`src/rtl/trigger_timer.sv`:
```
// Measures the latency from the start of an en window to the first trig pulse,
// reports it through a valid/ready result port and tracks the largest hit latency.
module trigger_timer #(
  parameter int CNT_W   = 24,
  parameter int ID_W    = 8,
  parameter int TIMEOUT = 1000000
) (
  input  logic             clk,
  input  logic             rst,
  input  logic             en,
  input  logic             trig,
  input  logic [ID_W-1:0]  attempt_id,
  input  logic             clear_max,
  output logic [CNT_W-1:0] result,
  output logic [ID_W-1:0]  result_id,
  output logic [1:0]       result_status,
  output logic             result_valid,
  input  logic             result_ready,
  output logic [CNT_W-1:0] max_time,
  output logic [ID_W-1:0]  max_id,
  output logic             max_valid,
  output logic             busy,
  output logic [1:0]       state_dbg
);

  if (TIMEOUT < 1 || longint'(TIMEOUT) > ((longint'(1) << CNT_W) - 1)) begin : g_bad_timeout
    $error("trigger_timer: TIMEOUT out of range 1 .. 2**CNT_W-1");
  end

  typedef enum logic [1:0] {
    IDLE     = 2'd0,
    MEASURE  = 2'd1,
    HOLD     = 2'd2,
    WAIT_LOW = 2'd3
  } state_e;

  localparam logic [1:0] ST_HIT     = 2'b00;
  localparam logic [1:0] ST_TIMEOUT = 2'b01;
  localparam logic [1:0] ST_ABORT   = 2'b10;

  localparam logic [CNT_W-1:0] TIMEOUT_C  = CNT_W'(TIMEOUT);
  localparam logic [CNT_W-1:0] TIMEOUT_M1 = CNT_W'(TIMEOUT - 1);

  // Result handshake: result_valid rises on the first HOLD cycle; the consumer
  // takes the result on any edge where result_valid and result_ready are both
  // high. Result fields never change while result_valid is high.
  state_e           state_q, state_d;
  logic [CNT_W-1:0] cnt_q, cnt_d;
  logic [CNT_W-1:0] result_q, result_d;
  logic [ID_W-1:0]  result_id_q, result_id_d;
  logic [1:0]       result_status_q, result_status_d;
  logic             result_valid_q, result_valid_d;
  logic [CNT_W-1:0] max_time_q, max_time_d;
  logic [ID_W-1:0]  max_id_q, max_id_d;
  logic             max_valid_q, max_valid_d;
  logic             busy_q, busy_d;
  logic             hit;

  always_comb begin
    state_d         = state_q;
    cnt_d           = cnt_q;
    result_d        = result_q;
    result_id_d     = result_id_q;
    result_status_d = result_status_q;
    result_valid_d  = result_valid_q;
    hit             = 1'b0;

    case (state_q)
      IDLE: begin
        if (en) begin
          cnt_d       = '0;
          result_id_d = attempt_id;
          state_d     = MEASURE;
        end
      end
      MEASURE: begin
        if (trig) begin
          result_d        = cnt_q;
          result_status_d = ST_HIT;
          result_valid_d  = 1'b1;
          hit             = 1'b1;
          state_d         = HOLD;
        end else if (!en) begin
          result_d        = cnt_q;
          result_status_d = ST_ABORT;
          result_valid_d  = 1'b1;
          state_d         = HOLD;
        end else if (cnt_q == TIMEOUT_M1) begin
          result_d        = TIMEOUT_C;
          result_status_d = ST_TIMEOUT;
          result_valid_d  = 1'b1;
          state_d         = HOLD;
        end else begin
          cnt_d = cnt_q + CNT_W'(1);
        end
      end
      HOLD: begin
        if (result_ready) begin
          result_valid_d = 1'b0;
          state_d        = en ? WAIT_LOW : IDLE;
        end
      end
      WAIT_LOW: begin
        if (!en) state_d = IDLE;
      end
      default: state_d = IDLE;
    endcase

    // Strict > keeps the earliest tag on ties; clear_max overrides a same-cycle hit.
    max_time_d  = max_time_q;
    max_id_d    = max_id_q;
    max_valid_d = max_valid_q;
    if (clear_max) begin
      max_time_d  = '0;
      max_id_d    = '0;
      max_valid_d = 1'b0;
    end else if (hit && (!max_valid_q || cnt_q > max_time_q)) begin
      max_time_d  = cnt_q;
      max_id_d    = result_id_q;
      max_valid_d = 1'b1;
    end

    busy_d = (state_d != IDLE);
  end

  always_ff @(posedge clk) begin
    if (rst) begin
      state_q         <= IDLE;
      cnt_q           <= '0;
      result_q        <= '0;
      result_id_q     <= '0;
      result_status_q <= 2'b00;
      result_valid_q  <= 1'b0;
      max_time_q      <= '0;
      max_id_q        <= '0;
      max_valid_q     <= 1'b0;
      busy_q          <= 1'b0;
    end else begin
      state_q         <= state_d;
      cnt_q           <= cnt_d;
      result_q        <= result_d;
      result_id_q     <= result_id_d;
      result_status_q <= result_status_d;
      result_valid_q  <= result_valid_d;
      max_time_q      <= max_time_d;
      max_id_q        <= max_id_d;
      max_valid_q     <= max_valid_d;
      busy_q          <= busy_d;
    end
  end

  assign result        = result_q;
  assign result_id     = result_id_q;
  assign result_status = result_status_q;
  assign result_valid  = result_valid_q;
  assign max_time      = max_time_q;
  assign max_id        = max_id_q;
  assign max_valid     = max_valid_q;
  assign busy          = busy_q;
  assign state_dbg     = state_q;

endmodule

```
`config.mk`:
```
export PLATFORM = ihp-sg13g2
export DESIGN_NAME = trigger_timer
export DESIGN_NICKNAME = d
export VERILOG_FILES = /design/src/rtl/trigger_timer.sv
export SDC_FILE = /design/constraint.sdc
export NUM_CORES = 1
export LEC_CHECK = 0
export ABC_AREA = 1
export BUFFER_PORTS_ARGS = -buffer_cell sg13g2_buf_2
export CORE_MARGIN = 20
export CORE_UTILIZATION = 62
export CTS_CLUSTER_DIAMETER = 30
export DETAILED_ROUTE_END_ITERATION = 10
export PLACE_DENSITY = 0.95
export SETUP_SLACK_MARGIN = 0.05
export SLEW_MARGIN = 20
export SYNTH_ARGS = -nofsm -noshare
export SYNTH_HDL_FRONTEND = slang
export SYNTH_SLANG_ARGS = --single-unit
```
`constraint.sdc`:
```
create_clock -name clk -period 2.63 [get_ports clk]
set_input_delay 0 -clock clk [delete_from_list [all_inputs] [get_ports clk]]
set_output_delay 0 -clock clk [all_outputs]
set_load 0.01 [all_outputs]
```
==> flow_results.org, run 1 <==
** Floorplanning
- The flow inserted 0 tap cells.
- Effective utilization at floorplan :: 0.647
- After floorplanning, the core was sized to cover 0.0143 mm2.
- The die is 162 um tall.
- Count of boundary I/O pins :: 85
- The floorplan has 31 rows.
- The die is 162 um wide.
- The floorplan step defined a die boundary enclosing 0.0263 mm2.

** Drt
- In the routed layout, each cell is associated on average with a via count of 5.62.
- The detailed router finished its first iteration with 347 violations.
- Avg WL per Cell :: 22.3 um
- The detail route stage leaves a number of antenna-violating nets equal to 0.
- Summed over all layers, the routed wires come to 19400 um.
- Wl on Metal2 :: 9800 um
- The routed design uses 8470 um of Metal3 wire.
- In this run the top signal layer used is Metal5.
- Across all layers, the routed design uses 4876 vias.
- For this run, the detailed router's first-pass iteration total came to 5.
- Metal4 Routed Length :: 1080 um
- DRC violations left :: 0

** Critical path
- The critical path is of the reg2reg type.
- STA classifies the critical path endpoint as a register.
- Depth of the most critical reg-to-reg path :: 17
- Worst path required time :: 2.83 ns
- At the worst endpoint, the arrival time is 2.07 ns.
- Nature of the critical path startpoint :: register
- Critical path fanouts, max :: 8

** Synthesis
- The mapped netlist covers 0.00924 mm2.
- Synth Flop Type :: dfrbpq_1
- Biggest area consumer among synthesized cells :: dfrbpq_1
- Area share of the largest cell type after synthesis :: 0.504
- Synthesis inferred 95 register bits.
- Most frequent cells after synthesis :: nor2_1, nand2_1, dfrbpq_1
- Number of warning messages in the yosys log :: 1
- After technology mapping, the gate count stands at 653.
- The average instance in the mapped netlist occupies 14.2 um2.
- Synth unique cells :: 30
- Main area contributors after synthesis :: dfrbpq_1, nor2_1, nand2_1
- Proportion of synthesized chip area in sequential cells :: 0.504
- By instance count, the leading cell after synthesis is nor2_1.

** Clocking
- TritonCTS buffer count :: 17
- Register clock-pin slew on the reported worst setup and hold paths :: 0.03 ns
- Post_cts resized :: 0
- Library cell used as clock root buffer :: buf_4
- Later-pin clock latency in the skew report :: 0.34 ns
- TritonCTS Sinks :: 95
- Bufs on Longest Clock Path :: 2
- CTS tree :: done
- Maximum level of the CTS H-tree :: 4

** Layout
- Ant diodes :: 0
- Fill count :: 614
- Final cell count without fillers :: 867
- Area of all sequential standard cells :: 0.00465 mm2
- Compared with the post-synthesis result, the final layout area differs by 21.8%.
- The multi-input combinational cells in the finished layout cover a total of 0.00389 mm2.
- Of the cells placed in the final design, the portion with a size suffix greater than 1 is 0.150.
- Final net count :: 882

** STA
- Worst hold margin :: 0.236 ns
- In this run the tightest slew margin relative to its limit is 0.858.
- Pins over their fanout limit :: 1
- Setup TNS Final :: 0 ns
- For the pin with the worst max-slew slack, the measured transition is 0.357 ns.
- Setup repair after global routing missed its margin :: false
- F_max :: 535 MHz
- Setup violations remaining at the end of the flow were counted as 0.
- The max-slew violation count is 0.
- The clock arrives with 0.00608 ns of skew.
- Of the available clock period, the critical path in the final layout requires 0.711.
- The hold violation total from the final report came to 0.
- Final period demand of the worst path :: 1.87 ns

** Placed design
- Placed instance count :: 835
- HPWL after detailed placement :: 15500 um
- At the end of routability-driven placement, the weighted congestion stood at 0.535.
- In this run the tool buffered the top-level ports with 84 buffer cells.

** Run
- Max-cap violations :: 0

** GRT
- Overall Global Routing Usage :: 0.100
- Via count of the first global-routing pass :: 4708
- Global-route wire length before repair :: 30100 um
- Largest net degree at the start of global routing :: 17
- The initial antenna violation count was 0.
- Remaining global-route overflow :: 0

** Power
- For this design the static power due to leakage is 254 nW.
- The completed layout was analyzed and its total power is 3.19 mW.
- IR analysis of the VDD net gives a maximum drop of 5.25 mV.
- Power spread over the standard cell area amounts to 283 mW/mm2.

** Outcome
- The checks that failed: fanout limit.
- Run status :: complete, but fails checks

** Hold path
- Classification of the worst-slack hold path :: in2reg
- Hold Path Cell Cnt :: 4
-- critical path: stages, from the launching register on --
cell and delay, ns:
dfrbpq_1 0.24, inv_1 0.09, nand2_1 0.05, nand2_1 0.07, nor2b_2 0.06, nand2_1 0.05, nor2_1 0.09, nand2_1 0.12
nor2_2 0.09, nand2_1 0.07, nand3_1 0.05, nand2_1 0.07, nand2_2 0.09, nand2_2 0.17, inv_8 0.06, buf_1 0.18
nor2_1 0.08, nor2_1 0.09
-- what timing repair did --
item,CTS,global route
hold endpoints to repair,25,0
setup buffers,0,0
endpoints found under the setup margin,0,0
hold buffers,14,0
-- routing by layer --
layer | vias up | global-route usage
Metal5 | - | 0
Metal4 | 4 | 0.00541
Metal3 | 204 | 0.155
Metal2 | 2174 | 0.254
Metal1 | 2494 | -
-- layout make-up --
cell class                      count  share of cell area
Clock buffer                       17              0.0348
Tie cell                           95              0.0613
Timing Repair Buffer              132               0.110
Inverter                           65              0.0345
Clock inverter                      1            0.000484
Multi-Input combinational cell    462               0.345
Sequential cell                    95               0.414
-- metrics by stage --
step | utilization | worst slack [ns] | instance area (um2)
global placement | 0.744 | 0.937 | 10600
global route | 0.788 | 0.589 | 11300
floorplan | - | 1.29 | 9920
detailed placement | 0.744 | 0.856 | 10600
finish | 0.788 | 0.759 | 11300
CTS | 0.788 | 0.776 | 11300
-- state kept, by name (all words and copies together), names as in the netlist, 2 cells and up --
name	flops
result_id	8
state_dbg	2
max_time	24
result	24
cnt_q	24
result_status	2
max_id	8
-- worst paths after layout --
| path | slack (ns) | startpoint | endpoint |
|---|---|---|---|
| max | 0.76 | cnt_q[17]$_SDFFE_PP0P_ | max_id[7]$_SDFFE_PP0P_ |
| min | 0.24 | attempt_id[7] | result_id[7]$_SDFFE_PP0P_ |
| min reg2reg | 0.31 | cnt_q[8]$_SDFFE_PP0P_ | cnt_q[8]$_SDFFE_PP0P_ |
| max reg2reg | 0.76 | cnt_q[17]$_SDFFE_PP0P_ | max_id[7]$_SDFFE_PP0P_ |
-- cells by family (layout without fill, tap and decap cells) --
family / Yosys count / in the layout / share of synthesized area
and+or+nand+nor: 367 / 367 / 0.322
AOI/OAI and AO/OA: 87 / 87 / 0.0856
other: 1 / 95 / 0.000785
DFF: 95 / 95 / 0.504
buffers and inverters: 95 / 215 / 0.0752
xor gates and xnor gates: 8 / 8 / 0.0126
-- layout by cell type, fill, tap and decap left out, drive strengths merged --
master and instances:
and2 6, dfrbpq 95, xor2 2, tiehi 95, o21ai 58, dlygate4sd3 14, buf 135, nand3 46
xnor2 6, nand3b 1, nand2b 6, nor2b 11, inv 66, nand4 6, nor2 146, a21oi 28
nand2 110, nor3 32, a22oi 1, nor4 3
-- power by group --
part | internal [mW] | switching [mW]
combinational | 0.120 | 0.192
clock | 0.460 | 0.346
sequential | 2.04 | 0.0288
total | 2.62 | 0.567
Power figures use the tool's default switching activity.
==> inputs of run 2 (changes only) <==
Settings changed: CORE_UTILIZATION 62 to 57, PLACE_DENSITY 0.95 to 0.9.
Clock period 2.63 ns to 1.9 ns, I/O delays scaled along.
==> flow_results.org, run 2 (same netlist as run 1, synthesis figures left out) <==
** Outcome
- Run status: complete, but fails checks (unchanged).
- Failing checks :: fanout limit (unchanged)

** Critical path
- Critical-path cell list :: inv_2 > nand2_1 > nand3_1 > nor2_1 > nand2_1 > nor2_2 > nand2_1 > nand3_1 > nand2_1 > nand2_2 > nand2_2 > inv_8 > buf_1 > nor2_1 > nor2_1 (was inv_1 > nand2_1 > nand2_1 > nor2b_2 > nand2_1 > nor2_1 > nand2_1 > nor2_2 > nand2_1 > nand3_1 > nand2_1 > nand2_2 > nand2_2 > inv_8 > buf_1 > nor2_1 > nor2_1)
- The maximum cell stage delay along the critical path is 0.25 ns (was 0.24 ns).
- The type of origin of the critical path is a register (unchanged).
- Worst path required time :: 2.11 ns (was 2.83 ns)
- Levels on crit path :: 15 (was 17)
- Worst endpoint data arrival time :: 1.90 ns (was 2.07 ns)
- The cell type group with the largest total delay on the critical path is simple AND/OR/NAND/NOR gates (unchanged).
- Kind of critical path :: reg2reg (unchanged)
- The critical-path maximum fanout is 8 (unchanged).
- The type of element capturing the critical path is a register (unchanged).
- The worst reg2reg path depth is 15 (was 17).
- Slowest cell on the critical path :: dfrbpq_1 (unchanged)
- The buffer and inverter count on the worst path is 3 (unchanged).
- Cell repeated most along the worst path :: nand2_1 (unchanged)

** GRT
- The first-pass GRT wire length is 31100 um (was 30100 um).
- Overall Global Routing Usage :: 0.0949 (was 0.100)
- Largest net degree at the start of global routing :: 17 (unchanged)
- The initial antenna violation count came to 0 (unchanged).
- Remaining global-route overflow :: 0 (unchanged)
- Via count of the first global-routing pass :: 4809 (was 4708)

** Layout
- The number of nets in the final layout is 885 (was 882).
- Commonest non-fill, non-tap cells in the layout :: nor2_1, nand2_1, tiehi, dfrbpq_1, buf_2 (was nor2_1, nand2_1, dfrbpq_1, tiehi, buf_2)
- The commonest non-fill, non-tap cell in the layout is nor2_1 (unchanged).
- The fraction of final layout cells with drive strength greater than 1 is 0.155 (was 0.150).
- The fill cell total of the finished layout came to 701 (was 614).
- Ant diodes :: 0 (unchanged)
- Area growth from synthesis to layout :: 22.0% (was 21.8%)

** Clocking
- Later-pin clock latency in the skew report :: 0.34 ns (about the same)
- The register clock-pin slew on the reported worst setup and hold paths came to 0.04 ns (was 0.03 ns).
- TritonCTS buffer count :: 17 (unchanged)
- The TritonCTS clock tree is done (unchanged).
- Library cell used as clock root buffer :: buf_4 (unchanged)
- The number of H-tree levels was 4 (unchanged).
- TritonCTS Sinks :: 95 (unchanged)
- Bufs on Longest Clock Path :: 2 (unchanged)
- The buffer count from post-CTS setup fixing was 0 (unchanged).

** Placed design
- Total of buffers placed on input and output ports :: 84 (unchanged)
- The sum of net half-perimeters after detailed placement came to 15800 um (was 15500 um).
- The final weighted congestion in routability-driven placement was 0.557 (was 0.535).

** STA
- The number of max-fanout violations in the final report came to 1 (unchanged).
- The number of endpoints failing setup at the final stage is 0 (unchanged).
- Setup TNS Final :: 0 ns (unchanged)
- Max transition margin :: 0.891 (was 0.858)
- F_max :: 590 MHz (was 535 MHz)
- The post-route clock skew came to 0.00541 ns (was 0.00608 ns).
- The actual slew at the worst max-slew pin is 0.272 ns (was 0.357 ns).
- The final hold slack is 0.242 ns (was 0.236 ns).
- Final period demand of the worst path :: 1.69 ns (was 1.87 ns)
- Setup repair after global routing missed its margin :: true (was false)
- Pins Over Slew Limit :: 0 (unchanged)
- Final count of hold timing violations :: 0 (unchanged)
- The final critical-path share of the clock period was 0.892 (was 0.711).

** Hold path
- Hold Path Cell Cnt :: 4 (unchanged)
- The worst hold path class was in2reg (unchanged).

** Drt
- First-iteration detailed-routing DRC count :: 307 (was 347)
- The post-detailed-routing wire length is 19600 um (was 19400 um).
- The first-pass detailed-route iteration total is 4 (was 5).
- The number of antenna-violating nets in the routed design is 0 (unchanged).
- Via count normalized by instance count :: 5.59 (was 5.62)
- Avg WL per Cell :: 22.6 um (was 22.3 um)
- The DRC violation count after routing came to 0 (unchanged).
- The routed via count came to 4866 (was 4876).

** Floorplanning
- The number of well-tap cells placed is 0 (unchanged).
- The horizontal die dimension was 167 um (was 162 um).
- Core area :: 0.0153 mm2 (was 0.0143 mm2)
- The initial standard-cell utilization of the core came to 0.603 (was 0.647).
- Floorplan die area :: 0.0280 mm2 (was 0.0263 mm2)
- Count of boundary I/O pins :: 85 (unchanged)
- The floorplan die height is 167 um (was 162 um).
- Row count :: 32 (was 31)

** Power
- The areal power density over the cells is 392 mW/mm2 (was 283 mW/mm2).
- The leakage dissipation came to 315 nW (was 254 nW).
- The total power after layout is 4.42 mW (was 3.19 mW).
- Maximum vdd drop :: 8.99 mV (was 5.25 mV)

** Run
- The number of max-cap violations is 0 (unchanged).
-- run 2: changes by cell type in the layout (fill, tap and decap cells not counted), sizes merged --
cell,before,now
dlygate4sd3,14,13
buf,135,139
-- run 2: routing by layer --
| layer | part of all wire | wire length, um | global-route usage |
|---|---|---|---|
| Metal2 | 0.50 | 9800 | 0.236 |
| Metal3 | 0.45 | 8760 | 0.150 |
| Metal4 | 0.055 | 1070 | 0.00432 |
| Metal5 | 0 | 0 | 0 |
-- run 2: worst paths after layout --
check,from,endpoint,slack [ns]
worst min register to register,max_id[0]$_SDFFE_PP0P_,max_id[0]$_SDFFE_PP0P_,0.31
worst max-delay path,cnt_q[13]$_SDFFE_PP0P_,max_time[11]$_SDFFE_PP0P_,0.21
worst max register to register,cnt_q[13]$_SDFFE_PP0P_,max_time[11]$_SDFFE_PP0P_,0.21
worst min-delay path,attempt_id[2],result_id[2]$_SDFFE_PP0P_,0.24
-- run 2: per-stage QoR --
stage,instance area [um2],instances,setup slack (ns),util
2_1_floorplan,9920,747,0.557,-
3_5_place_dp,10700,839,0.186,0.695
6_report,11300,870,0.206,0.736
4_1_cts,11300,870,0.152,0.735
5_1_grt,11300,870,0.0452,0.736
3_3_place_gp,10700,839,0.324,0.695
-- run 2: area by class of cell --
type                       count  area (um2)  share of cell area
sequential                    95        4660               0.413
clock inverter                 1        5.44            0.000483
clock buffer                  17         392              0.0348
timing repair buffer         135        1260               0.112
inverter                      65         388              0.0344
tie                           95         689              0.0612
multi-input combinational    462        3890               0.345
-- run 2: worst reg2reg max path, stage by stage (launching register included) --
cell      delay (ns)
dfrbpq_1        0.25
inv_2           0.11
nand2_1         0.06
nand3_1         0.12
nor2_1          0.11
nand2_1         0.09
nor2_2          0.08
nand2_1         0.07
nand3_1         0.04
nand2_1         0.07
nand2_2         0.07
nand2_2         0.13
inv_8           0.05
buf_1           0.17
nor2_1          0.07
nor2_1          0.07
-- run 2: what timing repair did --
item                                   CTS  global route
endpoints found under the hold margin   21             0
setup endpoints to repair                0            24
hold buffers                            13             0
gates resized for setup                  0             3
-- run 2: where the power goes --
group	internal, mW	switching, mW
sequential	2.83	0.0399
clock	0.637	0.486
combinational	0.167	0.264
==> inputs of run 3 (changes only) <==
Settings changed: CORE_ASPECT_RATIO set to 1.2.
==> flow_results.org, run 3 (same netlist as run 1, synthesis figures left out) <==
** Outcome
- Run status :: complete, but fails checks (unchanged)
- Failing checks: fanout limit (unchanged).

** Layout
- Final net count :: 887 (was 885)
- The commonest non-fill, non-tap cell in the layout is nor2_1 (unchanged).
- Final cell count without fillers :: 872 (was 870)
- Post-route standard cell area excluding fillers :: 0.0113 mm2 (about the same)
- The count of inserted antenna diode cells was 0 (unchanged).
- Share of post-route cells with drive strength above 1 :: 0.156 (was 0.155)
- Commonest non-fill, non-tap cells in the layout :: nor2_1, nand2_1, tiehi, dfrbpq_1, buf_2 (unchanged)
- Area growth from synthesis to layout :: 22.2% (was 22.0%)

** Critical path
- Slowest cell on the critical path :: dfrbpq_1 (unchanged)
- The critical-path maximum fanout was 8 (unchanged).
- The worst reg-to-reg setup slack is 0.20 ns (was 0.21 ns).
- The type of element capturing the critical path is a register (unchanged).
- Nature of the critical path startpoint :: register (unchanged)
- The origin of the critical flop-to-flop path is cnt_q[19]$_SDFFE_PP0P_ (was cnt_q[13]$_SDFFE_PP0P_).
- Max stage delay on crit path :: 0.23 ns (was 0.25 ns)
- Worst path required time :: 2.13 ns (was 2.11 ns)
- The end of the worst register-to-register path is result[1]$_SDFFE_PP0P_ (was max_time[11]$_SDFFE_PP0P_).
- The cell type with the highest occurrence count on the critical path was buf_1 (was nand2_1).
- Depth of the most critical reg-to-reg path :: 11 (was 15)
- The critical setup path kind is reg2reg (unchanged).
- Worst endpoint data arrival time :: 1.93 ns (was 1.90 ns)
- Critical-path cell list :: inv_1 > buf_1 > nor2_1 > inv_1 > nor3_1 > nand4_1 > nand2_1 > buf_1 > buf_1 > o21ai_1 > nor2_1 (was inv_2 > nand2_1 > nand3_1 > nor2_1 > nand2_1 > nor2_2 > nand2_1 > nand3_1 > nand2_1 > nand2_2 > nand2_2 > inv_8 > buf_1 > nor2_1 > nor2_1)

** Drt
- Wl on Metal2 :: 11900 um (was 9800 um)
- Number of vias after detailed routing :: 4997 (was 4866)
- The first-pass detailed-route iteration total was 4 (unchanged).
- Drt total wl :: 20300 um (was 19600 um)
- The DRC violation count after routing is 0 (unchanged).
- Metal3 WL post-DR :: 6810 um (was 8760 um)
- Metal4 Routed Length :: 1550 um (was 1070 um)
- The routed length per instance was 23.3 um (was 22.6 um).
- Antenna viol nets, final :: 0 (unchanged)
- Via count normalized by instance count :: 5.73 (was 5.59)
- First-iteration detailed-routing DRC count :: 459 (was 307)

** STA
- Pins over their fanout limit :: 1 (unchanged)
- The actual slew at the worst max-slew pin came to 0.299 ns (was 0.272 ns).
- Finish-stage setup viols :: 0 (unchanged)
- Pins Over Slew Limit :: 0 (unchanged)
- Period utilisation layout :: 0.896 (was 0.892)
- The total negative slack is 0 ns (unchanged).
- F_max :: 588 MHz (was 590 MHz)
- The normalized max-slew margin is 0.881 (was 0.891).
- Worst hold margin :: 0.226 ns (was 0.242 ns)
- The hold violation total from the final report was 0 (unchanged).
- Max Clock Skew :: 0.0162 ns (was 0.00541 ns)
- Final period demand of the worst path :: 1.70 ns (was 1.69 ns)
- Setup repair after global routing missed its margin :: false (was true)

** Floorplanning
- Effective utilization at floorplan :: 0.587 (was 0.603)
- The placeable core region came to 0.0157 mm2 (was 0.0153 mm2).
- The floorplan die area came to 0.0280 mm2 (about the same).
- The horizontal die dimension came to 156 um (was 167 um).
- The number of rows in the core area was 36 (was 32).
- The number of ports placed on the die boundary is 85 (unchanged).
- The floorplan die height was 179 um (was 167 um).
- Number of tapcells :: 0 (unchanged)

** GRT
- Largest net degree at the start of global routing :: 17 (unchanged)
- Global-route wire length before repair :: 31100 um (about the same)
- The via count of the first global-routing pass came to 4556 (was 4809).
- The initial antenna violation count came to 0 (unchanged).
- Overall Global Routing Usage :: 0.100 (was 0.0949)
- Remaining global-route overflow :: 0 (unchanged)

** Clocking
- TritonCTS Sinks :: 95 (unchanged)
- Bufs on Longest Clock Path :: 2 (unchanged)
- The register clock-pin slew on the reported worst setup and hold paths came to 0.04 ns (about the same).
- The cell at the root of the clock tree is buf_4 (unchanged).
- CTS tree :: done (unchanged)
- Maximum level of the CTS H-tree :: 4 (unchanged)
- The number of buffers created by CTS is 17 (unchanged).
- The clock insertion delay at the later pin of the skew report came to 0.35 ns (was 0.34 ns).

** Placed design
- Total of buffers placed on input and output ports :: 84 (unchanged)
- Placed cell areas :: 0.0107 mm2 (about the same)
- The final weighted congestion in routability-driven placement came to 0.481 (was 0.557).
- HPWL after detailed placement :: 15700 um (was 15800 um)
- Placed instance count :: 840 (was 839)

** Power
- Pwr Density :: 391 mW/mm2 (was 392 mW/mm2)
- The maximum vdd ir drop is 7.16 mV (was 8.99 mV).
- Leakage power total :: 347 nW (was 315 nW)

** Run
- The number of max-cap violations is 0 (unchanged).

** Hold path
- Worst hold path startpoint :: rst (was attempt_id[2])
- Classification of the worst-slack hold path :: in2reg (unchanged)
- Hold Path Cell Cnt :: 3 (was 4)
- Worst min-delay path endpoint :: result[12]$_SDFFE_PP0P_ (was result_id[2]$_SDFFE_PP0P_)
## run 3: worst max-delay path by stage
stage | slack (ns) | from | to | cells past startpoint
after detailed placement | 0.22 | cnt_q[9]$_SDFFE_PP0P_ | max_id[3]$_SDFFE_PP0P_ | 14
after global routing | 0.02 | cnt_q[23]$_SDFFE_PP0P_ | max_time[2]$_SDFFE_PP0P_ | 15
after CTS | 0.16 | cnt_q[9]$_SDFFE_PP0P_ | max_id[5]$_SDFFE_PP0P_ | 14
final | 0.20 | cnt_q[19]$_SDFFE_PP0P_ | result[1]$_SDFFE_PP0P_ | 11
after global placement | 0.30 | cnt_q[22]$_SDFFE_PP0P_ | result[1]$_SDFFE_PP0P_ | 9
after floorplan | 0.56 | max_time[15]$_SDFFE_PP0P_ | max_time[15]$_SDFFE_PP0P_ | 15
## run 3: final cells by class
cell class	instances	area, um2
Clock inverter	1	5.44
Fill cell	708	4450
Sequential cell	95	4660
Inverter	65	390
Clock buffer	17	392
Multi-Input combinational cell	462	3890
Tie cell	95	689
Timing Repair Buffer	137	1270
## run 3: critical path: cells and delay by family (launching register included)
| kind | cells | cell delay, ns |
|---|---|---|
| AND/OR/NAND/NOR | 5 | 0.64 |
| buffers and inverters | 5 | 0.62 |
| flip-flops | 1 | 0.23 |
| AO/OA/AOI/OAI | 1 | 0.09 |
## run 3: routing by layer
metal / part of all wire / track usage
Metal3: 0.33 / 0.122
Metal5: 0.0018 / 0
Metal2: 0.59 / 0.298
Metal4: 0.076 / 0.00283
## run 3: where the power goes
part	switching [mW]	internal [mW]
clock network	0.478	0.638
registers	0.0395	2.83
logic	0.271	0.167
total	0.789	3.63
## run 3: metrics by stage
| step | power, mW | setup WS [ns] | util |
|---|---|---|---|
| 2_1_floorplan | 3.15 | 0.557 | - |
| 3_3_place_gp | 3.28 | 0.299 | 0.678 |
| 3_5_place_dp | 3.30 | 0.219 | 0.678 |
| 4_1_cts | 4.42 | 0.164 | 0.716 |
| 5_1_grt | 4.57 | 0.0177 | 0.717 |
| 6_report | 4.42 | 0.198 | 0.717 |
## run 3: what timing repair did
action	CTS	global route
setup endpoints to repair	0	22
hold endpoints to repair	21	0
setup buffers	0	1
gates resized for setup	0	4
hold buffers	13	0
